File: src/rtl/enc_stream_ctrl.sv
// enc_stream_ctrl: registered SECDED (extended Hamming) encoder with a 2-entry
// skid buffer and valid/ready handshaking on both sides.
//
// Optional feature macro: ENC_ERR_INJECT_EN
//   defined   -> adds port inj_mask, XORed into each stored codeword at accept
//   undefined -> pure encoding, no inj_mask port
//
// Codeword layout: codeword[i] (i < DATA_WIDTH-1) is Hamming position i+1,
// power-of-two positions carry check bits, the rest carry data_in in ascending
// order; the MSB is even overall parity across the lower bits.

module enc_stream_ctrl #(
    parameter int DATA_WIDTH = 32,
    localparam int K = (DATA_WIDTH == 8) ? 4 : (DATA_WIDTH == 16) ? 11 : 26
) (
    input  logic                  clk,
    input  logic                  rst,
    input  logic                  enable,
    input  logic                  in_valid,
    output logic                  in_ready,
    input  logic [K-1:0]          data_in,
`ifdef ENC_ERR_INJECT_EN
    input  logic [DATA_WIDTH-1:0] inj_mask,
`endif
    output logic                  out_valid,
    input  logic                  out_ready,
    output logic [DATA_WIDTH-1:0] codeword_out,
    output logic [15:0]           word_cnt
);

    // Number of Hamming check bits and Hamming positions (overall parity excluded)
    localparam int P = (DATA_WIDTH == 8) ? 3 : (DATA_WIDTH == 16) ? 4 : 5;
    localparam int N = DATA_WIDTH - 1;

    localparam logic [1:0] ST_EMPTY = 2'd0;
    localparam logic [1:0] ST_ONE   = 2'd1;
    localparam logic [1:0] ST_TWO   = 2'd2;

    // Hamming position (1-based) that carries data bit idx.
    function automatic int data_pos(input int idx);
        int cnt;
        int res;
        cnt = 0;
        res = 0;
        for (int pos = 1; pos <= N; pos++) begin
            if ((pos & (pos - 1)) != 0) begin
                if (cnt == idx) res = pos;
                cnt++;
            end
        end
        return res;
    endfunction

    // Data positions covered by the check bit at position 2^j.
    function automatic logic [N-1:0] check_mask(input int j);
        logic [N-1:0] m;
        m = '0;
        for (int pos = 1; pos <= N; pos++) begin
            if ((((pos >> j) & 1) == 1) && ((pos & (pos - 1)) != 0)) m[pos-1] = 1'b1;
        end
        return m;
    endfunction

    logic [N-1:0]            data_vec;  // data bits scattered, zeros at check positions
    logic [N-1:0]            ham_vec;   // full Hamming word, positions 1..N
    logic [DATA_WIDTH-1:0]   enc_word;
    logic [DATA_WIDTH-1:0]   store_word;

    logic [1:0]              state_q, state_d;
    logic [DATA_WIDTH-1:0]   main_q, main_d;
    logic [DATA_WIDTH-1:0]   skid_q, skid_d;
    logic                    valid_q;
    logic                    room_q;    // registered "state != TWO", cleared by reset
    logic [15:0]             cnt_q;

    logic                    accept;
    logic                    drain;

    // Scatter data bits into their Hamming positions
    for (genvar k = 0; k < K; k++) begin : g_data
        assign data_vec[data_pos(k)-1] = data_in[k];
        assign ham_vec[data_pos(k)-1]  = data_in[k];
    end

    // Check bits from the data positions each one covers
    for (genvar j = 0; j < P; j++) begin : g_chk
        localparam logic [N-1:0] Mask = check_mask(j);
        assign data_vec[(1<<j)-1] = 1'b0;
        assign ham_vec[(1<<j)-1]  = ^(data_vec & Mask);
    end

    assign enc_word = {^ham_vec, ham_vec};

`ifdef ENC_ERR_INJECT_EN
    assign store_word = enc_word ^ inj_mask;
`else
    assign store_word = enc_word;
`endif

    assign in_ready     = enable && room_q;
    assign out_valid    = valid_q;
    assign codeword_out = main_q;
    assign word_cnt     = cnt_q;

    assign accept = in_valid && in_ready;
    assign drain  = valid_q && out_ready;

    // Next-state and slot updates for the MAIN/SKID buffer
    always_comb begin
        state_d = state_q;
        main_d  = main_q;
        skid_d  = skid_q;
        case (state_q)
            ST_EMPTY: begin
                if (accept) begin
                    main_d  = store_word;
                    state_d = ST_ONE;
                end
            end
            ST_ONE: begin
                if (accept && !drain) begin
                    skid_d  = store_word;
                    state_d = ST_TWO;
                end else if (drain && !accept) begin
                    state_d = ST_EMPTY;
                end else if (accept && drain) begin
                    main_d = store_word;
                end
            end
            ST_TWO: begin
                // in_ready is low here, so only a drain can happen
                if (drain) begin
                    main_d  = skid_q;
                    skid_d  = '0;
                    state_d = ST_ONE;
                end
            end
            default: begin
                state_d = ST_EMPTY;
            end
        endcase
    end

    // State, storage and counter registers with synchronous reset
    always_ff @(posedge clk) begin
        if (rst) begin
            state_q <= ST_EMPTY;
            main_q  <= '0;
            skid_q  <= '0;
            valid_q <= 1'b0;
            room_q  <= 1'b0;
            cnt_q   <= 16'h0000;
        end else begin
            state_q <= state_d;
            main_q  <= main_d;
            skid_q  <= skid_d;
            valid_q <= (state_d != ST_EMPTY);
            room_q  <= (state_d != ST_TWO);
            if (drain) cnt_q <= cnt_q + 16'd1;
        end
    end

endmodule

File: config.mk
export PLATFORM = asap7
export DESIGN_NAME = enc_stream_ctrl
export DESIGN_NICKNAME = d
export VERILOG_FILES = /design/src/rtl/enc_stream_ctrl.sv
export SDC_FILE = /design/constraint.sdc
export NUM_CORES = 1
export LEC_CHECK = 0
export BUFFER_PORTS_ARGS = -buffer_cell BUFx3_ASAP7_75t_R
export CAP_MARGIN = 30
export CELL_PAD_IN_SITES_DETAIL_PLACEMENT = 1
export CELL_PAD_IN_SITES_GLOBAL_PLACEMENT = 1
export CORE_MARGIN = 1.2
export CORE_UTILIZATION = 26
export CORNER = BC
export DETAILED_ROUTE_END_ITERATION = 16
export PLACE_DENSITY = 0.51
export SYNTH_ARGS = -nofsm -noshare
export SYNTH_HDL_FRONTEND = slang
export SYNTH_SLANG_ARGS = --single-unit
File: constraint.sdc
# times in ps, capacitances in fF
create_clock -name clk -period 630 [get_ports clk]
set_input_delay 94.5 -clock clk [delete_from_list [all_inputs] [get_ports clk]]
set_output_delay 94.5 -clock clk [all_outputs]
set_load 5 [all_outputs]
==> impl_metrics.toml, run 1 <==
[global_routing]
grt_pass1_wl_um = 2149
track_usage = 0.05140
grt.overflow.total = 0
grt_max_degree = 63
grt_pass1_vias = 4178

[yosys]
synth.avg_cell_area_um2 = 0.1354
synth_area_leaders = "DFFHQNx1 (38%), XNOR2x2 (13%), AOI211x1 (7.9%)"
synth_area_um2 = 64.31
synth-seq-cells = 84
yosysSeqAreaShare = 0.3809
netlist.area_leader.share = 0.3809
ys_warn_count = 1
synth_cell_types = 29
synthCells = 475
synth_nets = 506
yosysTopAreaCell = "DFFHQNx1"

[power_and_ir_drop]
p_leak_nw = 49.95
pwr-share-seq = 0.426
worst_ir_drop_vdd_mv = 1.630
power.switching_uw = 140.3
power_density_nw_per_um2 = 6679
p_clk_frac = 0.259
comb_power_share = 0.314
sw_frac_of_total = 0.2793
p_int_uw = 362.0

[min_path]
min_to = "codeword_out[9]$_SDFFE_PP0P_"
min_path_type = "reg2reg"
hold_start = "codeword_out[9]$_SDFFE_PP0P_"
hold_depth = 1

[die]
die_h_um = 18.13
rows = 57
die_w_um = 18.13
pin_count = 81
coreArea_um2 = 241.0
dieArea_um2 = 328.6
start_util = 0.2668

[clock_tree]
cts_setup_buffers = 0
clockBufferDepth = 2
clk_pin_slew_worst_paths_ps = 18
cts_resized = 0
h-tree-depth = 3
cts_tree = "done"
cts_hold_buffers = 0
cts.sinks = 84
cts_inserted_buffers = 9
clock_latency_ps = 48
cts_root_buffer = "BUFx4"

[placed_design]
portBuffers = 80
dp_hpwl_um = 1001
place.gp.congestion = 0.5165
numPlacedInstances = 646

[timing]
rsz0062_at_grt = "false"
report.final.slew_viol_count = 0
tightest_slew_ps = 207.5
period_share = 0.4810
fmax_ghz = 3.300
final_hold_viol_count = 0
slew_headroom = 0.3517
holdWs_ps = 40.47
fin_crit_ps = 303.0
clock-skew-final_ps = 2.760
final-setup-viol-count = 0
fin_tns_setup_ps = 0

[critical_path]
crit_type = "in2reg"
start_kind = "input pin"
cp.required_ps = 676
reg2reg_depth = 8
r2r_start = "room_q$_SDFF_PP0_"
crit_arrival_ps = 349
reg2reg_slack_ps = 339
worstReg2RegEnd = "skid_q[29]$_SDFFE_PP0P_"
worstSetupEndpointType = "register"
crit_fanout = 32

[routing]
drt-total-wl_um = 1362
wl_m2_um = 579
route.m3.wl_um = 663
routedWlPerCell_um = 2.057
via_per_inst = 6.183
ant_nets = 0
drtIter0Drc = 49
vias = 4093
route.m4.wl_um = 77
drcViolationCount = 0
dr.pass1.iters = 2

[final_layout]
syn_to_final_growth_pct = 16.96
n_fill_cell = 1317
drive_above_1_share = 0.4380
final_nets = 574
post-route-util = 0.3121
n_antenna_cell = 0
final_cells = 662

[outcome]
status = "finished clean"

[run]
maxCapViolCount = 0
per-layer routing:
layer / vias up / share of wire / GRT usage
M4: 46 / 0.057 / 0.02058
M3: 128 / 0.49 / 0.1048
M7: - / 0 / 0
M2: 2229 / 0.43 / 0.1109
M6: 0 / 0 / 0
M1: 1690 / - / -
M5: 0 / 0.031 / 0.01412
kinds of logic (layout without fill, tap and decap cells):
family	after synthesis	after routing	share of synthesized area
compound gates	106	106	0.2054
xor+xnor	56	56	0.1401
buf+inv	82	155	0.06915
flops	84	84	0.3809
simple gates	147	147	0.2045
stage by stage:
stage	area, um2	total power, mW	setup WS, ps
after global routing	75.22	0.5181	320.3
final	75.22	0.5024	327.0
after detailed placement	73.50	0.3815	274.0
after global placement	72.74	0.3795	274.3
after floorplan	64.31	0.3512	339.2
after CTS	75.22	0.5085	327.5
power by group through the flow:
stage	clock [mW]	sequential, mW	combinational [mW]
6_report	0.130	0.214	0.158
5_1_grt	0.140	0.214	0.164
4_1_cts	0.134	0.214	0.160
3_5_place_dp	0	0.222	0.160
3_3_place_gp	0	0.222	0.158
2_1_floorplan	0	0.221	0.130
synth_stat cells, drive strengths merged:
master	number
XNOR2	53
AO21	33
OR3	14
AOI21	2
OA21	2
NOR2	30
OR5	2
XOR2	3
AOI211	29
OR2	6
OA211	31
NAND2	41
OAI21	4
OA22	2
AND3	14
DFFHQN	84
BUF	28
AND2	37
OR4	2
OAI22	3
AND4	1
INV	54
registers in the layout, summed over array words and instances, names as in the netlist:
register	count
room_q	1
word_cnt	16
skid_q	32
out_valid	1
codeword_out	32
state_q	2
layout make-up:
| cell class | instances | area, um2 | area share |
|---|---|---|---|
| Tap cell | 114 | 3.324 | 0.04419 |
| Sequential cell | 84 | 24.49 | 0.3256 |
| Multi-Input combinational cell | 309 | 35.43 | 0.4710 |
| Inverter | 54 | 2.406 | 0.03198 |
| Timing Repair Buffer | 85 | 7.844 | 0.1043 |
| Clock buffer | 16 | 1.720 | 0.02287 |
critical path, cell delays in order:
cell	delay, ps
BUFx3	10
AND3x1	24
AND4x1	88
AO21x1	25
BUFx3	42
NOR2x1	16
AO21x1	18
AND2x2	15
how the worst max path moves through the flow:
stage / startpoint / endpoint / slack (ps)
finish: enable / skid_q[29]$_SDFFE_PP0P_ / 327
global route: enable / skid_q[26]$_SDFFE_PP0P_ / 320
CTS: enable / skid_q[27]$_SDFFE_PP0P_ / 328
detailed placement: enable / skid_q[27]$_SDFFE_PP0P_ / 274
global placement: rst / codeword_out[7]$_SDFFE_PP0P_ / 274
floorplan: data_in[0] / skid_q[31]$_SDFFE_PP0P_ / 339
cells in the final DEF (no fill, tap or decap), types with 4 or more instances in the layout:
cell type  netlist  routed
OAI21x1          4       4
AOI211x1        29      29
INVx1           53      53
DFFHQNx1        84      84
BUFx3            0      81
XNOR2x2         51      51
AND3x1          13      13
BUFx4            0       9
OA211x2         31      31
OR3x1           11      11
NAND2x1         41      40
NOR2x1          30      30
AO21x1          33      33
AND2x2          37      37
Power figures use the tool's default switching activity.
==> inputs of run 2 (changes only) <==
PLACE_DENSITY = 0.53   (was 0.51)
clock period = 245 ps   (was 630 ps; I/O delays follow)
==> impl_metrics.toml, run 2 (synthesized netlist as in run 1, its figures left out) <==
[outcome]
status = "finished clean"

[clock_tree]
h-tree-depth = 3
cts_inserted_buffers = 9
cts.sinks = 84
cts_root_buffer = "BUFx4"
clockBufferDepth = 2
cts_hold_buffers = 0
clock_latency_ps = 48
cts_setup_buffers = 0
clk_pin_slew_worst_paths_ps = 19
cts_tree = "done"
cts_resized = 0

[min_path]
hold_depth = 2
min_to = "codeword_out[22]$_SDFFE_PP0P_"
min_path_type = "in2reg"
hold_start = "rst"

[global_routing]
top_usage_layer = "M2"
track_usage = 0.05484
grt_max_degree = 62
grt_use_m4 = 0.02273
grt.overflow.total = 0
grt_pass1_wl_um = 2280
m3_usage = 0.1108
grt_pass1_vias = 4353
grt_util_m2 = 0.1208

[critical_path]
cp.required_ps = 286
crit_type = "reg2reg"
worstSetupEndpointType = "register"
crit_fanout = 4
worstReg2RegEnd = "word_cnt[15]$_SDFFE_PP0P_"
start_kind = "register"
crit_arrival_ps = 279
reg2reg_depth = 7
r2r_start = "word_cnt[3]$_SDFFE_PP0P_"
reg2reg_slack_ps = 7

[routing]
drt-total-wl_um = 1448
route.m4.wl_um = 96
routedWlPerCell_um = 2.096
vias = 4313
drcViolationCount = 0
via_per_inst = 6.242
route.m3.wl_um = 706
dr.pass1.iters = 3
drtIter0Drc = 77
wl_m2_um = 611
ant_nets = 0

[timing]
slew_headroom = 0.6885
rsz0062_at_grt = "false"
holdWs_ps = 6.292
fmax_ghz = 4.199
clock-skew-final_ps = 2.599
final_hold_viol_count = 0
tightest_slew_ps = 99.68
report.final.slew_viol_count = 0
fin_crit_ps = 238.2
final-setup-viol-count = 0
period_share = 0.9721
setup_ws_ps = 6.844

[power_and_ir_drop]
worst_ir_drop_vdd_mv = 4.363
power.total_mw = 1.325
p_leak_nw = 52.15
power_density_nw_per_um2 = 17090

[die]
pin_count = 81
coreArea_um2 = 241.0
dieArea_um2 = 328.6
die_h_um = 18.13
start_util = 0.2668
rows = 57
die_w_um = 18.13

[final_layout]
layout_commonest_cell = "BUFx3"
final_cells = 691
post-route-util = 0.3217
syn_to_final_growth_pct = 20.54
final_cell_mix = "BUFx3 (114), DFFHQNx1 (84), INVx1 (53), XNOR2x2 (51), NAND2x1 (40)"
n_antenna_cell = 0
drive_above_1_share = 0.4662
final_nets = 605

[placed_design]
numPlacedInstances = 677
dp_hpwl_um = 1055
pre_cts_slack_ps = -5.306
place.gp.congestion = 0.5263
portBuffers = 80

[run]
maxCapViolCount = 0
==> run 2: changes by cell type in the layout (fill, tap and decap cells not counted) <==
cell	delta
BUFx4f	-3
BUFx10	-3
INVx3	+1
BUFx6f	+1
BUFx2	-1
BUFx12	+1
BUFx3	+33
==> run 2: final cells by class <==
cell class	count	area (um2)
sequential	84	24.49
inverter	54	2.406
fill	1351	163.5
clock inverter	1	0.07290
tap	114	3.324
timing repair buffer	116	10.26
multi-input combinational	309	35.43
clock buffer	13	1.531
==> run 2: routing by layer <==
metal  vias to the layer above  share of wire
M3                         163           0.49
M7                           -              0
M1                        1751              -
M2                        2358           0.42
M5                           0          0.023
M6                           0              0
M4                          41          0.066
==> run 2: through the flow <==
step,instance area [um2],setup TNS [ps]
floorplan,64.31,0
global placement,75.92,-3.719
detailed placement,75.92,-6.501
CTS,77.52,0
global route,77.52,0
finish,77.52,0
==> run 2: worst max-delay path by stage <==
stage | startpoint | end | slack, ps
finish | word_cnt[3]$_SDFFE_PP0P_ | word_cnt[15]$_SDFFE_PP0P_ | 7
global route | word_cnt[3]$_SDFFE_PP0P_ | word_cnt[15]$_SDFFE_PP0P_ | 2
CTS | word_cnt[3]$_SDFFE_PP0P_ | word_cnt[15]$_SDFFE_PP0P_ | 5
detailed placement | data_in[0] | skid_q[31]$_SDFFE_PP0P_ | -5
global placement | data_in[17] | skid_q[31]$_SDFFE_PP0P_ | -4
floorplan | word_cnt[2]$_SDFFE_PP0P_ | word_cnt[15]$_SDFFE_PP0P_ | 3
==> run 2: critical path, cell delays in order (launching register included) <==
cell	delay, ps
DFFHQNx1	41
OR4x1	31
OR3x2	28
OR5x1	32
OR4x2	37
OR3x2	31
OAI21x1	10
AND3x2	21
==> run 2: where the power goes <==
group	internal, mW	switching [mW]
logic	0.260	0.180
registers	0.539	0.0112
clock network	0.155	0.178
total	0.955	0.370
==> inputs of run 3 (changes only) <==
CTS_BUF_LIST = BUFx8_ASAP7_75t_R   (was default)
GPL_TIMING_DRIVEN = 0   (was default)
PLACE_DENSITY = 0.51   (was 0.53)
clock period = 250 ps   (was 245 ps; I/O delays follow)
==> impl_metrics.toml, run 3 (synthesized netlist as in run 1, its figures left out) <==
[power_and_ir_drop]
sw_frac_of_total = 0.2882
p_leak_nw = 51.31
power.total_mw = 1.307
comb_power_share = 0.306
p_int_uw = 930.4
power_density_nw_per_um2 = 17000
p_clk_frac = 0.279
pwr-share-seq = 0.415
power.switching_uw = 376.7
worst_ir_drop_vdd_mv = 3.649

[critical_path]
reg2reg_slack_ps = 7
reg2reg_depth = 7
worstSetupEndpointType = "register"
crit_type = "reg2reg"
r2r_start = "word_cnt[1]$_SDFFE_PP0P_"
start_kind = "register"
cp.required_ps = 288
crit_arrival_ps = 281
crit_fanout = 5
worstReg2RegEnd = "word_cnt[15]$_SDFFE_PP0P_"

[timing]
tightest_slew_ps = 47.57
final_hold_viol_count = 0
setup_ws_ps = 6.773
slew_headroom = 0.8513
fmax_ghz = 4.111
rsz0062_at_grt = "false"
report.final.slew_viol_count = 0
final-setup-viol-count = 0
clock-skew-final_ps = 2.201
fin_crit_ps = 243.2
period_share = 0.9729

[global_routing]
top_usage_layer = "M2"
grt.overflow.total = 0
grt_pass1_wl_um = 2294
m3_usage = 0.1095
grt_max_degree = 14
grt_util_m2 = 0.1281
grt_use_m4 = 0.02046
grt_pass1_vias = 4365
track_usage = 0.05583

[final_layout]
n_antenna_cell = 0
final_cell_area_um2 = 76.89
final_nets = 600
post-route-util = 0.3191
final_cell_mix = "DFFHQNx1 (84), BUFx3 (83), INVx1 (55), XNOR2x2 (51), NAND2x1 (41)"
syn_to_final_growth_pct = 19.57
layout_commonest_cell = "DFFHQNx1"
drive_above_1_share = 0.4582

[clock_tree]
clock_latency_ps = 42
cts.sinks = 84
clk_pin_slew_worst_paths_ps = 14
cts_tree = "done"
h-tree-depth = 3
cts_resized = 0
cts_inserted_buffers = 9
clockBufferDepth = 2
cts_root_buffer = "BUFx8"
cts_hold_buffers = 0

[placed_design]
pre_cts_slack_ps = -9.379
dp_hpwl_um = 1138
dpl_cell_area_um2 = 74.64
place.gp.congestion = 0.5337
portBuffers = 80

[routing]
routedWlPerCell_um = 2.140
ant_nets = 0
vias = 4228
dr.pass1.iters = 2
drt-total-wl_um = 1472
drcViolationCount = 0
drtIter0Drc = 73
via_per_inst = 6.145

[min_path]
hold_start = "data_in[19]"
min_path_type = "in2reg"
hold_depth = 3
min_to = "skid_q[24]$_SDFFE_PP0P_"

[die]
die_h_um = 18.13
dieArea_um2 = 328.6
die_w_um = 18.13
pin_count = 81
coreArea_um2 = 241.0
start_util = 0.2668
rows = 57

[run]
maxCapViolCount = 0

[outcome]
status = "finished clean"
[run 3: changes by cell type in the layout (fill, tap and decap cells not counted), sizes merged]
cell	delta
BUF	-9
INV	+6
[run 3: final cells by class]
cell class                      instances  area [um2]
Fill cell                            1333       164.1
Multi-Input combinational cell        309       35.37
Sequential cell                        84       24.49
Timing Repair Buffer                   83       7.261
Tap cell                              114       3.324
Inverter                               54       2.406
Buffer                                 28       2.041
Clock buffer                            9       1.575
Clock inverter                          7      0.4228
[run 3: worst max path at each step]
stage / startpoint / end / slack (ps) / cells past startpoint
after CTS: word_cnt[1]$_SDFFE_PP0P_ / word_cnt[15]$_SDFFE_PP0P_ / 0.8 / 7
after floorplan: word_cnt[2]$_SDFFE_PP0P_ / word_cnt[15]$_SDFFE_PP0P_ / 0.8 / 7
after global routing: word_cnt[1]$_SDFFE_PP0P_ / word_cnt[15]$_SDFFE_PP0P_ / 1 / 7
after global placement: data_in[10] / skid_q[31]$_SDFFE_PP0P_ / -9 / 9
final: word_cnt[1]$_SDFFE_PP0P_ / word_cnt[15]$_SDFFE_PP0P_ / 7 / 7
after detailed placement: word_cnt[2]$_SDFFE_PP0P_ / word_cnt[15]$_SDFFE_PP0P_ / -9 / 7
[run 3: worst max-delay path, stage by stage (launching register included)]
cell      delay (ps)
DFFHQNx1          41
OR4x1             30
OR3x2             31
OR5x1             33
OR4x2             36
OR3x2             31
OR3x1             23
AND3x2            14
[run 3: per-stage QoR]
stage | instances | TNS [ps] | hold WS (ps)
final | 688 | 0 | 22.39
after global placement | 669 | -26.60 | 40.43
after global routing | 688 | 0 | 20.82
after detailed placement | 669 | -28.88 | 39.99
after floorplan | 475 | 0 | 39.04
after CTS | 688 | 0 | 21.04
[run 3: routing by layer]
| metal | up-vias | wire [um] |
|---|---|---|
| M7 | - | 0 |
| M6 | 0 | 0 |
| M5 | 0 | 41 |
| M4 | 48 | 88 |
| M3 | 126 | 696 |
| M2 | 2312 | 645 |
| M1 | 1742 | - |
[run 3: power groups by stage]
stage                     combinational [mW]  clock [mW]  sequential [mW]
after floorplan                        0.327           0            0.558
after global placement                 0.402           0            0.559
after detailed placement               0.402           0            0.559
after CTS                              0.404       0.373            0.543
after global routing                   0.416       0.389            0.543
final                                  0.401       0.364            0.542
[run 3: what timing repair did]
action,in CTS,in global routing
pin swaps,0,1
setup endpoints to repair,2,1
setup buffers,3,0
endpoints found under the hold margin,0,0
